===== src/rtl/instr_refill_ctrl_pkg.sv =====
// Shared types and constants for the instruction refill controller.
//   refill_state_t : controller FSM encoding
//   NOP_INSTR      : word returned to fetch when a memory refill times out
package instr_refill_pkg;

  typedef enum logic [2:0] {
    IDLE,
    LOOKUP,
    MEM_REQ,
    FILL,
    RESP
  } refill_state_t;

  localparam logic [31:0] NOP_INSTR = 32'h0000_0013;

endpackage


===== src/rtl/instr_refill_ctrl_if.sv =====
// Bus bundle between the refill controller, the fetch stage, the L2 lookup
// and the memory port. Signal suffixes are from the controller's point of view.
//   master : controller side (accepts fetch requests, drives L2 lookup/fill and memory request)
//   slave  : environment side (fetch stage, L2 array and memory)
//   cpu_*  : fetch request/response handshake
//   l2_*   : L2 lookup address, combinational hit/data, one-cycle fill strobe
//   mem_*  : req/ack memory port, data valid with ack
interface instr_refill_ctrl_if #(
  parameter int ADDR_WIDTH = 32,
  parameter int DATA_WIDTH = 32
);

  logic                  cpu_req_i;
  logic [ADDR_WIDTH-1:0] cpu_addr_i;
  logic                  cpu_ready_o;
  logic                  cpu_valid_o;
  logic [DATA_WIDTH-1:0] cpu_data_o;
  logic                  cpu_err_o;

  logic [ADDR_WIDTH-1:0] l2_addr_o;
  logic                  l2_hit_i;
  logic [DATA_WIDTH-1:0] l2_data_i;
  logic                  l2_fill_valid_o;
  logic [DATA_WIDTH-1:0] l2_fill_data_o;

  logic                  mem_req_o;
  logic [ADDR_WIDTH-1:0] mem_addr_o;
  logic                  mem_ack_i;
  logic [DATA_WIDTH-1:0] mem_data_i;

  modport master (
    input  cpu_req_i, cpu_addr_i,
    output cpu_ready_o, cpu_valid_o, cpu_data_o, cpu_err_o,
    output l2_addr_o,
    input  l2_hit_i, l2_data_i,
    output l2_fill_valid_o, l2_fill_data_o,
    output mem_req_o, mem_addr_o,
    input  mem_ack_i, mem_data_i
  );

  modport slave (
    output cpu_req_i, cpu_addr_i,
    input  cpu_ready_o, cpu_valid_o, cpu_data_o, cpu_err_o,
    input  l2_addr_o,
    output l2_hit_i, l2_data_i,
    input  l2_fill_valid_o, l2_fill_data_o,
    input  mem_req_o, mem_addr_o,
    output mem_ack_i, mem_data_i
  );

endinterface


===== src/rtl/instr_refill_ctrl_sat_counter.sv =====
// Saturating event counter: counts inc_i pulses, holds at all-ones.
//   clk   : clock, rising edge
//   rst   : synchronous active-high reset, clears the count
//   inc_i : increment request for this cycle
//   cnt_o : current count
module sat_counter #(
  parameter int WIDTH = 16
) (
  input  logic             clk,
  input  logic             rst,
  input  logic             inc_i,
  output logic [WIDTH-1:0] cnt_o
);

  logic [WIDTH-1:0] cnt_q;

  always_ff @(posedge clk) begin
    if (rst) begin
      cnt_q <= '0;
    end else if (inc_i && (cnt_q != '1)) begin
      cnt_q <= cnt_q + WIDTH'(1);
    end
  end

  assign cnt_o = cnt_q;

endmodule


===== src/rtl/instr_refill_ctrl.sv =====
// Instruction refill sequencer between fetch and the L2 instruction cache.
// Holds one fetch address, looks it up in L2, and on a miss fetches the word
// over the memory req/ack port, fills L2 for one cycle and returns the word.
// A memory request that is not acked within TIMEOUT_CYCLES returns NOP with
// an error flag. Hit and miss events feed saturating performance counters.
//   clk, rst    : clock and synchronous active-high reset
//   bus_if      : fetch / L2 / memory bundle (controller-side modport)
//   hit_cnt_o   : L2 hits since reset, saturating
//   miss_cnt_o  : L2 misses since reset, saturating
module instr_refill_ctrl
  import instr_refill_pkg::*;
#(
  parameter int ADDR_WIDTH     = 32,
  parameter int DATA_WIDTH     = 32,
  parameter int TIMEOUT_CYCLES = 64,
  parameter int CNT_WIDTH      = 16
) (
  input  logic                 clk,
  input  logic                 rst,
  instr_refill_ctrl_if.master  bus_if,
  output logic [CNT_WIDTH-1:0] hit_cnt_o,
  output logic [CNT_WIDTH-1:0] miss_cnt_o
);

  localparam int TW = $clog2(TIMEOUT_CYCLES);
  localparam logic [TW-1:0] TIMER_LAST = TW'(TIMEOUT_CYCLES - 1);

  refill_state_t         state_q;
  logic [ADDR_WIDTH-1:0] addr_q;
  logic [DATA_WIDTH-1:0] data_q;
  logic                  err_q;
  logic                  ready_q;
  logic                  valid_q;
  logic                  mem_req_q;
  logic                  fill_q;
  logic [TW-1:0]         timer_q;

  logic hit_inc;
  logic miss_inc;

  // All outputs are registered: each flag is set on the edge that enters the
  // state in which it must be visible, so it is high exactly for that state.
  always_ff @(posedge clk) begin
    if (rst) begin
      state_q   <= IDLE;
      addr_q    <= '0;
      data_q    <= '0;
      err_q     <= 1'b0;
      ready_q   <= 1'b1;
      valid_q   <= 1'b0;
      mem_req_q <= 1'b0;
      fill_q    <= 1'b0;
      timer_q   <= '0;
    end else begin
      valid_q <= 1'b0;
      fill_q  <= 1'b0;
      case (state_q)
        IDLE: begin
          if (bus_if.cpu_req_i) begin
            addr_q  <= bus_if.cpu_addr_i;
            err_q   <= 1'b0;
            ready_q <= 1'b0;
            state_q <= LOOKUP;
          end
        end
        LOOKUP: begin
          if (bus_if.l2_hit_i) begin
            data_q  <= bus_if.l2_data_i;
            valid_q <= 1'b1;
            state_q <= RESP;
          end else begin
            timer_q   <= '0;
            mem_req_q <= 1'b1;
            state_q   <= MEM_REQ;
          end
        end
        MEM_REQ: begin
          // Ack is checked first so it wins over a timeout in the same cycle.
          if (bus_if.mem_ack_i) begin
            data_q    <= bus_if.mem_data_i;
            mem_req_q <= 1'b0;
            fill_q    <= 1'b1;
            state_q   <= FILL;
          end else if (timer_q == TIMER_LAST) begin
            data_q    <= DATA_WIDTH'(NOP_INSTR);
            err_q     <= 1'b1;
            mem_req_q <= 1'b0;
            valid_q   <= 1'b1;
            state_q   <= RESP;
          end else begin
            timer_q <= timer_q + TW'(1);
          end
        end
        FILL: begin
          valid_q <= 1'b1;
          state_q <= RESP;
        end
        RESP: begin
          ready_q <= 1'b1;
          state_q <= IDLE;
        end
        default: begin
          ready_q   <= 1'b1;
          mem_req_q <= 1'b0;
          state_q   <= IDLE;
        end
      endcase
    end
  end

  assign hit_inc  = (state_q == LOOKUP) &&  bus_if.l2_hit_i;
  assign miss_inc = (state_q == LOOKUP) && !bus_if.l2_hit_i;

  sat_counter #(.WIDTH(CNT_WIDTH)) u_hit_cnt (
    .clk   (clk),
    .rst   (rst),
    .inc_i (hit_inc),
    .cnt_o (hit_cnt_o)
  );

  sat_counter #(.WIDTH(CNT_WIDTH)) u_miss_cnt (
    .clk   (clk),
    .rst   (rst),
    .inc_i (miss_inc),
    .cnt_o (miss_cnt_o)
  );

  assign bus_if.cpu_ready_o     = ready_q;
  assign bus_if.cpu_valid_o     = valid_q;
  assign bus_if.cpu_data_o      = data_q;
  assign bus_if.cpu_err_o       = err_q;
  assign bus_if.l2_addr_o       = addr_q;
  assign bus_if.l2_fill_valid_o = fill_q;
  assign bus_if.l2_fill_data_o  = data_q;
  assign bus_if.mem_req_o       = mem_req_q;
  assign bus_if.mem_addr_o      = addr_q;

endmodule


===== src/flat_wrapper.sv =====
// flat-port wrapper written by rule: the top's interface ports become plain ports
module instr_refill_ctrl_flat import instr_refill_pkg::*;
#(
  parameter int ADDR_WIDTH     = 32,
  parameter int DATA_WIDTH     = 32,
  parameter int TIMEOUT_CYCLES = 64,
  parameter int CNT_WIDTH      = 16
)
  (clk, rst, hit_cnt_o, miss_cnt_o, bus_if_cpu_req_i, bus_if_cpu_addr_i, bus_if_cpu_ready_o, bus_if_cpu_valid_o, bus_if_cpu_data_o, bus_if_cpu_err_o, bus_if_l2_addr_o, bus_if_l2_hit_i, bus_if_l2_data_i, bus_if_l2_fill_valid_o, bus_if_l2_fill_data_o, bus_if_mem_req_o, bus_if_mem_addr_o, bus_if_mem_ack_i, bus_if_mem_data_i);
  instr_refill_ctrl_if #(.ADDR_WIDTH(ADDR_WIDTH), .DATA_WIDTH(DATA_WIDTH)) bus_if_i ();
  input  logic clk;
  input  logic rst;
  output logic [CNT_WIDTH-1:0] hit_cnt_o;
  output logic [CNT_WIDTH-1:0] miss_cnt_o;
  input wire logic [$bits(bus_if_i.cpu_req_i)-1:0] bus_if_cpu_req_i;
  input wire logic [$bits(bus_if_i.cpu_addr_i)-1:0] bus_if_cpu_addr_i;
  output wire logic [$bits(bus_if_i.cpu_ready_o)-1:0] bus_if_cpu_ready_o;
  output wire logic [$bits(bus_if_i.cpu_valid_o)-1:0] bus_if_cpu_valid_o;
  output wire logic [$bits(bus_if_i.cpu_data_o)-1:0] bus_if_cpu_data_o;
  output wire logic [$bits(bus_if_i.cpu_err_o)-1:0] bus_if_cpu_err_o;
  output wire logic [$bits(bus_if_i.l2_addr_o)-1:0] bus_if_l2_addr_o;
  input wire logic [$bits(bus_if_i.l2_hit_i)-1:0] bus_if_l2_hit_i;
  input wire logic [$bits(bus_if_i.l2_data_i)-1:0] bus_if_l2_data_i;
  output wire logic [$bits(bus_if_i.l2_fill_valid_o)-1:0] bus_if_l2_fill_valid_o;
  output wire logic [$bits(bus_if_i.l2_fill_data_o)-1:0] bus_if_l2_fill_data_o;
  output wire logic [$bits(bus_if_i.mem_req_o)-1:0] bus_if_mem_req_o;
  output wire logic [$bits(bus_if_i.mem_addr_o)-1:0] bus_if_mem_addr_o;
  input wire logic [$bits(bus_if_i.mem_ack_i)-1:0] bus_if_mem_ack_i;
  input wire logic [$bits(bus_if_i.mem_data_i)-1:0] bus_if_mem_data_i;
  assign bus_if_i.cpu_req_i = bus_if_cpu_req_i;
  assign bus_if_i.cpu_addr_i = bus_if_cpu_addr_i;
  assign bus_if_cpu_ready_o = bus_if_i.cpu_ready_o;
  assign bus_if_cpu_valid_o = bus_if_i.cpu_valid_o;
  assign bus_if_cpu_data_o = bus_if_i.cpu_data_o;
  assign bus_if_cpu_err_o = bus_if_i.cpu_err_o;
  assign bus_if_l2_addr_o = bus_if_i.l2_addr_o;
  assign bus_if_i.l2_hit_i = bus_if_l2_hit_i;
  assign bus_if_i.l2_data_i = bus_if_l2_data_i;
  assign bus_if_l2_fill_valid_o = bus_if_i.l2_fill_valid_o;
  assign bus_if_l2_fill_data_o = bus_if_i.l2_fill_data_o;
  assign bus_if_mem_req_o = bus_if_i.mem_req_o;
  assign bus_if_mem_addr_o = bus_if_i.mem_addr_o;
  assign bus_if_i.mem_ack_i = bus_if_mem_ack_i;
  assign bus_if_i.mem_data_i = bus_if_mem_data_i;
  instr_refill_ctrl #(.ADDR_WIDTH(ADDR_WIDTH), .DATA_WIDTH(DATA_WIDTH), .TIMEOUT_CYCLES(TIMEOUT_CYCLES), .CNT_WIDTH(CNT_WIDTH)) u_core (.clk(clk), .rst(rst), .bus_if(bus_if_i), .hit_cnt_o(hit_cnt_o), .miss_cnt_o(miss_cnt_o));
endmodule

===== config.mk =====
export PLATFORM = ihp-sg13g2
export DESIGN_NAME = instr_refill_ctrl_flat
export DESIGN_NICKNAME = d
export VERILOG_FILES = /design/src/rtl/instr_refill_ctrl_pkg.sv /design/src/rtl/instr_refill_ctrl_if.sv /design/src/rtl/instr_refill_ctrl_sat_counter.sv /design/src/rtl/instr_refill_ctrl.sv /design/src/flat_wrapper.sv
export SDC_FILE = /design/constraint.sdc
export NUM_CORES = 1
export LEC_CHECK = 0
export BUFFER_PORTS_ARGS = -buffer_cell sg13g2_buf_4
export CAP_MARGIN = 0
export CORE_ASPECT_RATIO = 0.9
export CORE_MARGIN = 17
export CORE_UTILIZATION = 35
export DETAILED_ROUTE_END_ITERATION = 16
export GPL_ROUTABILITY_DRIVEN = 0
export GPL_TIMING_DRIVEN = 0
export MAX_ROUTING_LAYER = Metal4
export PLACE_DENSITY = 0.67
export REMOVE_ABC_BUFFERS = 1
export SYNTH_ARGS = -nofsm -noshare
export SYNTH_HDL_FRONTEND = slang
export SYNTH_SLANG_ARGS = --single-unit

===== constraint.sdc =====
create_clock -name clk -period 1.16 [get_ports clk]
set_clock_uncertainty 0.05 [all_clocks]
set_input_delay 0.232 -clock clk [delete_from_list [all_inputs] [get_ports clk]]
set_output_delay 0.232 -clock clk [all_outputs]
set_load 0.01 [all_outputs]

==> run_results.csv, run 1 <==
group,metric,value,unit
synth,syn_area,11120,um2
critical_path,regToRegEndpoint,"u_core.bus_if.l2_addr_o[25]$_SDFFE_PP0P_",
cts,cts.clk_slew.worst_paths,0.03,ns
drt,drc,0,
critical_path,crit_type,"flip-flop to flip-flop",
critical_path,reg2regPathDepth,11,
status,status,"complete, but fails checks",
drt,wl_metal4,665,um
critical_path,crit_fanout,8,
finish,mostFrequentLayoutCell,"buf_4",
floorplan,core,31140,um2
pwr,p_comb_frac,0.150,
synth,ys_warn_count,1,
synth,syn_inst,713,
drt,antenna_left,0,
critical_path,required,1.28,ns
floorplan,ios,266,
pwr,sw_frac_of_total,0.1831,
global_routing,grt_pass1_vias,6432,
pwr,cell_internal_pwr,8.283,mW
floorplan,die_w,221.9,um
sta,setup_slack,-0.1740,ns
sta,tightest_slew,0.2401,ns
floorplan,fp.dieH,203.1,um
cts,clockBufferDepth,2,
placed_design,port_buffers,265,
synth,ys_seq_elements,110,
floorplan,tap_cells,0,
pwr,ir_drop,17.83,mV
job,drv_cap,0,
synth,yosys.area_share.xor_xnor,0,
synth,synthMuxAreaShare,0.01468,
sta,slew_headroom,0.9043,
synth,synth_comb_area_leader,"compound AO/OA/AOI/OAI gates",
drt,wl_metal2,17580,um
synth,synth_top_area_frac,0.4846,
cts,cts_buffers,17,
sta,final_hold_viol_count,0,
synth,synth-simple-area-share,0.1857,
critical_path,cp-end-kind,"flip-flop",
critical_path,cp.arrival,1.46,ns
critical_path,startpoint,"u_core.state_q[2]$_SDFFE_PP0P_",
synth,yosys-top-cells-area,"dfrbpq_1, a221oi_1, buf_1, nand2_1, a21oi_1",
sta,min_period_over_period,1.150,
global_routing,grt_max_degree,17,
drt,via_per_inst,5.602,
global_routing,track_usage,0.1255,
cts,htreeDepth,4,
cts,cts_sinks,110,
status,violations,"fanout limit, setup timing",
critical_path,max_stage_delay,0.20,ns
drt,drt_first_pass_iters,6,
global_routing,grt_pass1_wl,47300,um
placed_design,dp_hpwl,25160,um
critical_path,cp_slowest_cell,"dfrbpq_2",
critical_path,critical_path_cell_count,11,
critical_path,path_buf_inv,7,
sta,fin_crit,1.334,ns
critical_path,crit_family,"buffers and inverters",
critical_path,path_common_cell,"buf_8",
sta,fin_tns_setup,-8.949,ns
critical_path,crit_path_start_kind,"flip-flop",
hold_path,min_path_type,"input port to flip-flop",
sta,setup_violations,96,
critical_path,r2r-start,"u_core.state_q[2]$_SDFFE_PP0P_",
sta,worst_hold_slack,0.04508,ns
drt,wl_metal3,15060,um
global_routing,antenna_found_initial,0,
pwr,leakage,963.7,nW
synth,ys_types,32,
drt,drt_iter0_markers,380,
finish,layout-drive-gt1-share,0.4043,
synth,seq_area_frac_synth,0.4846,
pwr,powerDensity,541.8,nW/um2
critical_path,crit_end,"u_core.bus_if.l2_addr_o[25]$_SDFFE_PP0P_",
sta,timing.fmax,0.7496,GHz
drt,wl_per_cell,28.71,um
synth,synth_top_area_cell,"dfrbpq_1",
floorplan,rows,44,
pwr,p_clk_frac,0.315,
pwr,power,10.14,mW
synth,synth_area_per_cell,15.60,um2
pwr,switchingPower,1.856,mW
finish,n_antenna_cell,0,
critical_path,crit_chain,"buf_8 > buf_8 > buf_8 > buf_16 > nor3_2 > and2_2 > buf_8 > buf_16 > buf_1 > nand2_1 > a21oi_1",
sta,rsz0062_at_grt,"yes",
drt,totalWireLength,33300,um
cts,clock-root-buffer,"buf_8",
finish,fin_nets,1261,
floorplan,start_util,0.3572,
finish,syn2layout_area_growth,68.29,%
global_routing,grt-ovfl-total,0,
sta,slew_viol_final,0,
floorplan,die-area,45070,um2
cts,cts_tree,"done",
drt,vias,6498,
pwr,seqPwrFrac,0.534,
critical_path,reg2reg_slack,-0.17,ns
finish,mostFrequentLayoutCells,"buf_4, tiehi, dfrbpq_1",
synth,synth_compound_area_frac,0.1885,
sta,drv_fanout,1,
cts,clk_latency,0.31,ns
worst register-to-register path, delay by kind of cell, from the launching register on:
| kind | cells | stage delay, ns |
|---|---|---|
| and+or+nand+nor | 3 | 0.35 |
| DFF | 1 | 0.20 |
| buffers and inverters | 7 | 0.53 |
| AOI/OAI and AO/OA | 1 | 0.07 |
layer usage:
layer   GRT usage  up-vias  part of all wire
Metal5          -        -                 0
Metal3     0.1502      119              0.45
Metal2     0.2197     3007              0.53
Metal1          -     3372                 -
Metal4  0.0008567        0             0.020
synth_stat cells:
cell      number
a21o_1         4
a21oi_1       62
a221oi_1      68
a22oi_1       29
and2_1         7
and3_1         4
and4_1         4
buf_1         92
buf_2         16
buf_4          3
buf_8          9
dfrbpq_1     110
inv_1         61
mux2_1         9
nand2_1       82
nand2b_1       4
nand3_1       16
nand3b_1       1
nand4_1       18
nor2_1        27
nor2_2         3
nor2b_1       13
nor2b_2        1
nor3_1        22
nor3_2         3
nor4_1        11
nor4_2         3
o21ai_1       20
or2_1          5
or3_1          2
or4_1          3
tiehi          1
logic make-up after synthesis:
group | Yosys count
AND/OR/NAND/NOR | 229
AO/OA/AOI/OAI | 183
buffers and inverters | 181
multiplexers | 9
flip-flops | 110
other | 1
how the worst min path moves through the flow:
stage	from	endpoint	slack, ns	cells past startpoint
after floorplan	rst	u_core.bus_if.cpu_err_o$_SDFFE_PP0P_	0.23	1
after global placement	u_core.bus_if.cpu_err_o$_SDFFE_PP0P_	u_core.bus_if.cpu_err_o$_SDFFE_PP0P_	0.24	2
after detailed placement	u_core.bus_if.l2_addr_o[19]$_SDFFE_PP0P_	u_core.bus_if.l2_addr_o[19]$_SDFFE_PP0P_	0.26	2
after CTS	bus_if_cpu_addr_i[4]	u_core.bus_if.l2_addr_o[4]$_SDFFE_PP0P_	0.02	3
after global routing	bus_if_cpu_addr_i[19]	u_core.bus_if.l2_addr_o[19]$_SDFFE_PP0P_	0.0002	3
final	bus_if_cpu_addr_i[19]	u_core.bus_if.l2_addr_o[19]$_SDFFE_PP0P_	0.05	3
power groups by stage:
| stage | registers [mW] | logic (mW) | clock network [mW] |
|---|---|---|---|
| after CTS | 5.42 | 1.25 | 3.26 |
| after floorplan | 5.50 | 0.278 | 0 |
| after global placement | 5.49 | 0.957 | 0 |
| final | 5.42 | 1.52 | 3.20 |
| after detailed placement | 5.46 | 1.06 | 0 |
| after global routing | 5.43 | 1.63 | 3.40 |
timing repair:
item	in CTS	in global routing
endpoints found under the hold margin	0	9
hold buffers	0	9
resized for setup	147	122
setup endpoints to repair	110	106
pin swaps	61	63
setup buffers	54	44
flip-flops by register name, indices dropped and copies added (netlist names):
signal,count
u_core.bus_if.cpu_ready_o,1
u_core.timer_q,6
u_core.bus_if.l2_fill_valid_o,1
u_core.u_hit_cnt.cnt_o,16
u_core.bus_if.cpu_err_o,1
u_core.bus_if.cpu_valid_o,1
u_core.u_miss_cnt.cnt_o,16
u_core.bus_if.cpu_data_o,32
u_core.bus_if.l2_addr_o,32
u_core.bus_if.mem_req_o,1
u_core.state_q,3
stage by stage:
stage | worst slack, ns | instances | util | cell area [um2]
after floorplan | -1.330 | 702 | - | 10840
after global placement | -2.397 | 967 | 0.4719 | 14690
after detailed placement | -0.8656 | 1039 | 0.4886 | 15210
after CTS | -0.1162 | 1110 | 0.5593 | 17410
final | -0.1740 | 1160 | 0.6012 | 18720
after global routing | -0.2401 | 1160 | 0.6012 | 18720
area by class of cell:
type | instances | area, um2
inverters | 61 | 332.0
multi-input cells | 421 | 4788
flip-flops and latches | 110 | 5396
clock buffers | 17 | 749.3
tie cells | 110 | 798.3
repair buffers | 439 | 6643
fillers | 1600 | 12420
clock inverters | 2 | 10.89
(Power assumes the default switching activity.)
==> run 2, diff against run 1 <==
--- a/config.mk
+++ b/config.mk
@@ -12,10 +12,10 @@
 export CORE_UTILIZATION = 35
 export DETAILED_ROUTE_END_ITERATION = 16
 export GPL_ROUTABILITY_DRIVEN = 0
-export GPL_TIMING_DRIVEN = 0
 export MAX_ROUTING_LAYER = Metal4
 export PLACE_DENSITY = 0.67
 export REMOVE_ABC_BUFFERS = 1
+export SKIP_LAST_GASP = 1
 export SYNTH_ARGS = -nofsm -noshare
 export SYNTH_HDL_FRONTEND = slang
 export SYNTH_SLANG_ARGS = --single-unit
==> constraint.sdc (replaced) <==
create_clock -name clk -period 1.16 [get_ports clk]
set_clock_uncertainty 0.05 [all_clocks]
set_input_delay 0.058 -clock clk [delete_from_list [all_inputs] [get_ports clk]]
set_output_delay 0.058 -clock clk [all_outputs]
set_load 0.01 [all_outputs]
==> run 2 against run 1 <==
The flow still finishes with violations (fanout limit, setup timing). Sequential power is essentially flat. Clock power hardly changed. Routed wire length rose by 2.4%. Count of clock-buffer cells in the layout did not move. Non-clock buffer count is 98 higher. Critical endpoint is now u_core.bus_if.cpu_data_o[23]$_SDFFE_PP0P_. Largest cell class unchanged.
==> run_results.csv, run 2 (same netlist as run 1, synthesis figures left out) <==
group,metric,value,unit
finish,final_cells,1258,
cts,cts.clk_slew.worst_paths,0.03,ns
finish,n_antenna_cell,0,
job,drv_cap,0,
cts,clockBufferDepth,2,
sta,timing.fmax,0.8369,GHz
placed_design,dp.cells,1125,
pwr,powerDensity,528.9,nW/um2
floorplan,die-area,45070,um2
cts,htreeDepth,4,
status,status,"complete, but fails checks",
critical_path,crit_path_start_kind,"flip-flop",
sta,slew_headroom,0.9094,
sta,fin_tns_setup,-0.08922,ns
finish,mostFrequentLayoutCell,"buf_4",
sta,worst_hold_slack,0.01943,ns
finish,fin_nets,1359,
critical_path,cp-end-kind,"flip-flop",
floorplan,tap_cells,0,
floorplan,core,31140,um2
cts,clock-root-buffer,"buf_8",
sta,setup_violations,5,
hold_path,min_path_type,"input port to flip-flop",
global_routing,grt_pass1_wl,50930,um
drt,antenna_left,0,
global_routing,track_usage,0.1344,
floorplan,fp.dieH,203.1,um
drt,wl_per_cell,27.11,um
drt,drt_first_pass_iters,5,
critical_path,crit_fanout,8,
pwr,ir_drop,9.422,mV
drt,drc,0,
cts,cts_buffers,17,
placed_design,dp_hpwl,25760,um
global_routing,grt_pass1_vias,7094,
finish,post-route-util,0.6087,
finish,final_area,18950,um2
floorplan,die_w,221.9,um
sta,min_period_over_period,1.030,
floorplan,rows,44,
critical_path,crit_type,"flip-flop to flip-flop",
cts,cts_tree,"done",
pwr,leakage,940.5,nW
drt,via_per_inst,5.452,
placed_design,placed_area,16180,um2
critical_path,cp.arrival,1.30,ns
sta,drv_fanout,1,
cts,clk_latency,0.30,ns
sta,slew_viol_final,0,
floorplan,start_util,0.3572,
placed_design,dpl_worst_slack,-0.07294,ns
placed_design,port_buffers,265,
drt,totalWireLength,34100,um
drt,vias,6858,
finish,mostFrequentLayoutCells,"buf_4, buf_1, tiehi",
status,violations,"fanout limit, setup timing",
pwr,power,10.02,mW
global_routing,grt_max_degree,17,
sta,final_hold_viol_count,0,
sta,rsz0062_at_grt,"yes",
global_routing,antenna_found_initial,0,
finish,syn2layout_area_growth,70.41,%
critical_path,required,1.26,ns
sta,setup_slack,-0.03491,ns
finish,layout-drive-gt1-share,0.3005,
global_routing,grt-ovfl-total,0,
drt,drt_iter0_markers,348,
sta,fin_crit,1.195,ns
cts,cts_sinks,110,
sta,tightest_slew,0.2271,ns
floorplan,ios,266,
run 2: per-layer routing:
layer / up-vias / routed length [um] / GRT usage / part of all wire
Metal1: 3552 / - / - / -
Metal2: 3153 / 18040 / 0.2395 / 0.53
Metal5: - / 0 / - / 0
Metal4: 0 / 947 / 0.002094 / 0.028
Metal3: 153 / 15120 / 0.1564 / 0.44
run 2: final cells by class:
type / count / area [um2]
Timing Repair Buffer: 537 / 7221
Sequential cell: 110 / 5398
Clock inverter: 2 / 10.89
Tie cell: 110 / 798.3
Inverter: 61 / 332.0
Clock buffer: 17 / 749.3
Multi-Input combinational cell: 421 / 4443
Fill cell: 1597 / 12180
run 2: path summary, 6_finish.rpt:
path	from	end	slack (ns)	depth (start not counted)
setup / recovery	u_core.state_q[0]$_SDFFE_PP0P_	u_core.bus_if.cpu_data_o[23]$_SDFFE_PP0P_	-0.03	8
hold / removal	bus_if_cpu_req_i	u_core.state_q[1]$_SDFFE_PP0P_	0.02	4
setup reg to reg	u_core.state_q[0]$_SDFFE_PP0P_	u_core.bus_if.cpu_data_o[23]$_SDFFE_PP0P_	-0.03	8
hold reg to reg	u_core.bus_if.cpu_err_o$_SDFFE_PP0P_	u_core.bus_if.cpu_err_o$_SDFFE_PP0P_	0.25	2
run 2: worst max-delay path: stages, from the launching register on:
cell	delay, ns
dfrbpq_2	0.20
buf_1	0.09
nor2_2	0.06
nor2b_2	0.12
buf_8	0.10
buf_8	0.08
buf_2	0.09
a221oi_1	0.09
a221oi_1	0.17
run 2: repair_timing:
action,in CTS,in global routing
gates resized for setup,9,42
gates cloned,0,0
endpoints found under the hold margin,67,0
pin swaps,1,41
setup buffers,0,17
hold buffers,98,0
endpoints found under the setup margin,52,97
run 2: power by group:
part	switching, mW	internal [mW]
sequential	0.0909	5.32
clock	1.10	2.07
combinational	0.606	0.830
total	1.80	8.23
==> run 3, diff against run 2 <==
--- a/config.mk
+++ b/config.mk
@@ -9,11 +9,12 @@
 export CAP_MARGIN = 0
 export CORE_ASPECT_RATIO = 0.9
 export CORE_MARGIN = 17
-export CORE_UTILIZATION = 35
+export CORE_UTILIZATION = 46
 export DETAILED_ROUTE_END_ITERATION = 16
 export GPL_ROUTABILITY_DRIVEN = 0
+export GPL_TIMING_DRIVEN = 0
 export MAX_ROUTING_LAYER = Metal4
-export PLACE_DENSITY = 0.67
+export PLACE_DENSITY = 0.84
 export REMOVE_ABC_BUFFERS = 1
 export SKIP_LAST_GASP = 1
 export SYNTH_ARGS = -nofsm -noshare
==> run 3 against run 2 <==
The run still ends with fanout limit, setup timing unresolved. Total power increased by 6.1%. First-iteration DRC count rose to 3.3 times the previous value. Critical path depth up 1. Design area grew 9.1%.
==> run_results.csv, run 3 (same netlist as run 1, synthesis figures left out) <==
group,metric,value,unit
floorplan,die-area,35920,um2
drt,wl_metal2,24060,um
sta,worst_hold_slack,0.02796,ns
cts,clock-root-buffer,"buf_8",
cts,cts.clk_slew.worst_paths,0.03,ns
sta,rsz0062_at_grt,"yes",
drt,top_layer,"Metal4",
critical_path,path_buf_inv,5,
critical_path,cp-end-kind,"flip-flop",
drt,antenna_left,0,
cts,cts_buffers,17,
status,status,"complete, but fails checks",
floorplan,rows,38,
drt,wl_metal4,5964,um
critical_path,crit_family,"buffers and inverters",
global_routing,antenna_found_initial,0,
sta,drv_fanout,1,
sta,timing.fmax,0.6974,GHz
critical_path,r2r-start,"u_core.state_q[0]$_SDFFE_PP0P_",
status,violations,"fanout limit, setup timing",
finish,fin_nets,1361,
critical_path,max_stage_delay,0.22,ns
pwr,ir_drop,11.21,mV
finish,syn2layout_area_growth,85.89,%
finish,final_area,20680,um2
cts,cts_tree,"done",
critical_path,crit_type,"flip-flop to flip-flop",
sta,setup_violations,105,
pwr,leakage,463.5,nW
critical_path,cp.arrival,1.52,ns
drt,vias,8420,
sta,slew_headroom,0.8866,
placed_design,port_buffers,265,
job,drv_cap,0,
floorplan,tap_cells,0,
placed_design,placed_area,15210,um2
finish,n_antenna_cell,0,
floorplan,ios,266,
sta,slew_viol_final,0,
sta,setup_slack,-0.2740,ns
global_routing,grt-ovfl-total,0,
critical_path,required,1.25,ns
hold_path,hp-start,"bus_if_mem_ack_i",
floorplan,fp.dieH,181.5,um
cts,clockBufferDepth,2,
floorplan,start_util,0.4745,
finish,mostFrequentLayoutCell,"buf_4",
hold_path,min_path_type,"input port to flip-flop",
global_routing,grt_max_degree,17,
cts,cts_sinks,110,
cts,htreeDepth,4,
finish,multi_input_area,4951,um2
global_routing,grt_pass1_wl,58680,um
pwr,power,10.64,mW
drt,drc,0,
finish,final_cells,1260,
drt,via_per_inst,6.683,
global_routing,track_usage,0.1978,
drt,wl_per_cell,37.82,um
critical_path,cp_slowest_cell,"a221oi_1",
drt,drt_first_pass_iters,5,
drt,drt_iter0_markers,1133,
critical_path,crit_fanout,8,
critical_path,path_common_cell,"buf_8",
placed_design,dp_hpwl,24700,um
finish,layout-drive-gt1-share,0.4111,
drt,totalWireLength,47660,um
critical_path,startpoint,"u_core.state_q[0]$_SDFFE_PP0P_",
critical_path,crit_path_start_kind,"flip-flop",
floorplan,core,23440,um2
cts,clk_latency,0.30,ns
finish,ff_latch_area,5403,um2
drt,wl_metal3,17630,um
pwr,powerDensity,514.5,nW/um2
sta,fin_crit,1.434,ns
finish,fillers,572,
global_routing,grt_pass1_vias,7477,
critical_path,crit_chain,"buf_8 > nand3b_1 > buf_2 > nor2_2 > buf_8 > buf_16 > buf_4 > a22oi_1 > a221oi_1",
floorplan,die_w,197.9,um
placed_design,dp.cells,1038,
sta,final_hold_viol_count,0,
sta,tightest_slew,0.2843,ns
finish,mostFrequentLayoutCells,"buf_4, tiehi, dfrbpq_1",
sta,min_period_over_period,1.236,
## run 3: changes by cell type in the layout (fill, tap and decap cells not counted), sizes merged
| cell | previous run | this run |
|---|---|---|
| buf | 456 | 459 |
| dlygate4sd3 | 98 | 97 |
## run 3: stage by stage
| stage | setup WS, ns | setup TNS (ns) | utilization |
|---|---|---|---|
| floorplan | -1.330 | -62.37 | - |
| global placement | -2.243 | -134.55 | 0.6267 |
| detailed placement | -0.7814 | -52.47 | 0.6487 |
| CTS | -0.1337 | -4.048 | 0.8221 |
| global route | -0.3610 | -17.72 | 0.8820 |
| finish | -0.2740 | -12.13 | 0.8820 |
## run 3: worst register-to-register path: cells and delay by family (launching register included)
kind / cells / stage delay [ns]
and+or+nand+nor: 2 / 0.18
buffers and inverters: 5 / 0.50
AOI/OAI and AO/OA: 2 / 0.34
DFF: 1 / 0.21
## run 3: area by class of cell
cell class,count,area share
timing repair buffer,539,0.4077
sequential,110,0.2613
multi-input combinational,421,0.2395
tie,110,0.03861
clock buffer,17,0.03624
inverter,61,0.01606
clock inverter,2,0.0005265
## run 3: repair_timing
item | CTS | global route
setup buffers | 71 | 45
hold buffers | 97 | 0
setup endpoints to repair | 110 | 107
endpoints found under the hold margin | 65 | 0
cloned | 0 | 0
pin swaps | 90 | 106
gates resized for setup | 174 | 162
## run 3: per-layer routing
layer	up-vias	track usage
Metal5	-	-
Metal4	0	0.006828
Metal3	759	0.1899
Metal2	4088	0.3987
Metal1	3573	-
## run 3: power by group
group          internal [mW]  switching [mW]  total [mW]
Combinational           1.09           0.864        1.96
Clock                   2.07            1.17        3.24
Sequential              5.32           0.118        5.44
Total                   8.49            2.15        10.6
## run 3: final timing paths
kind / to / slack, ns / cells after the start
setup / recovery: u_core.bus_if.cpu_data_o[24]$_SDFFE_PP0P_ / -0.27 / 9
hold / removal: u_core.bus_if.mem_req_o$_SDFFE_PP0P_ / 0.03 / 4
setup reg to reg: u_core.bus_if.cpu_data_o[24]$_SDFFE_PP0P_ / -0.27 / 9
hold reg to reg: u_core.u_miss_cnt.cnt_o[8]$_SDFFE_PP0P_ / 0.27 / 2
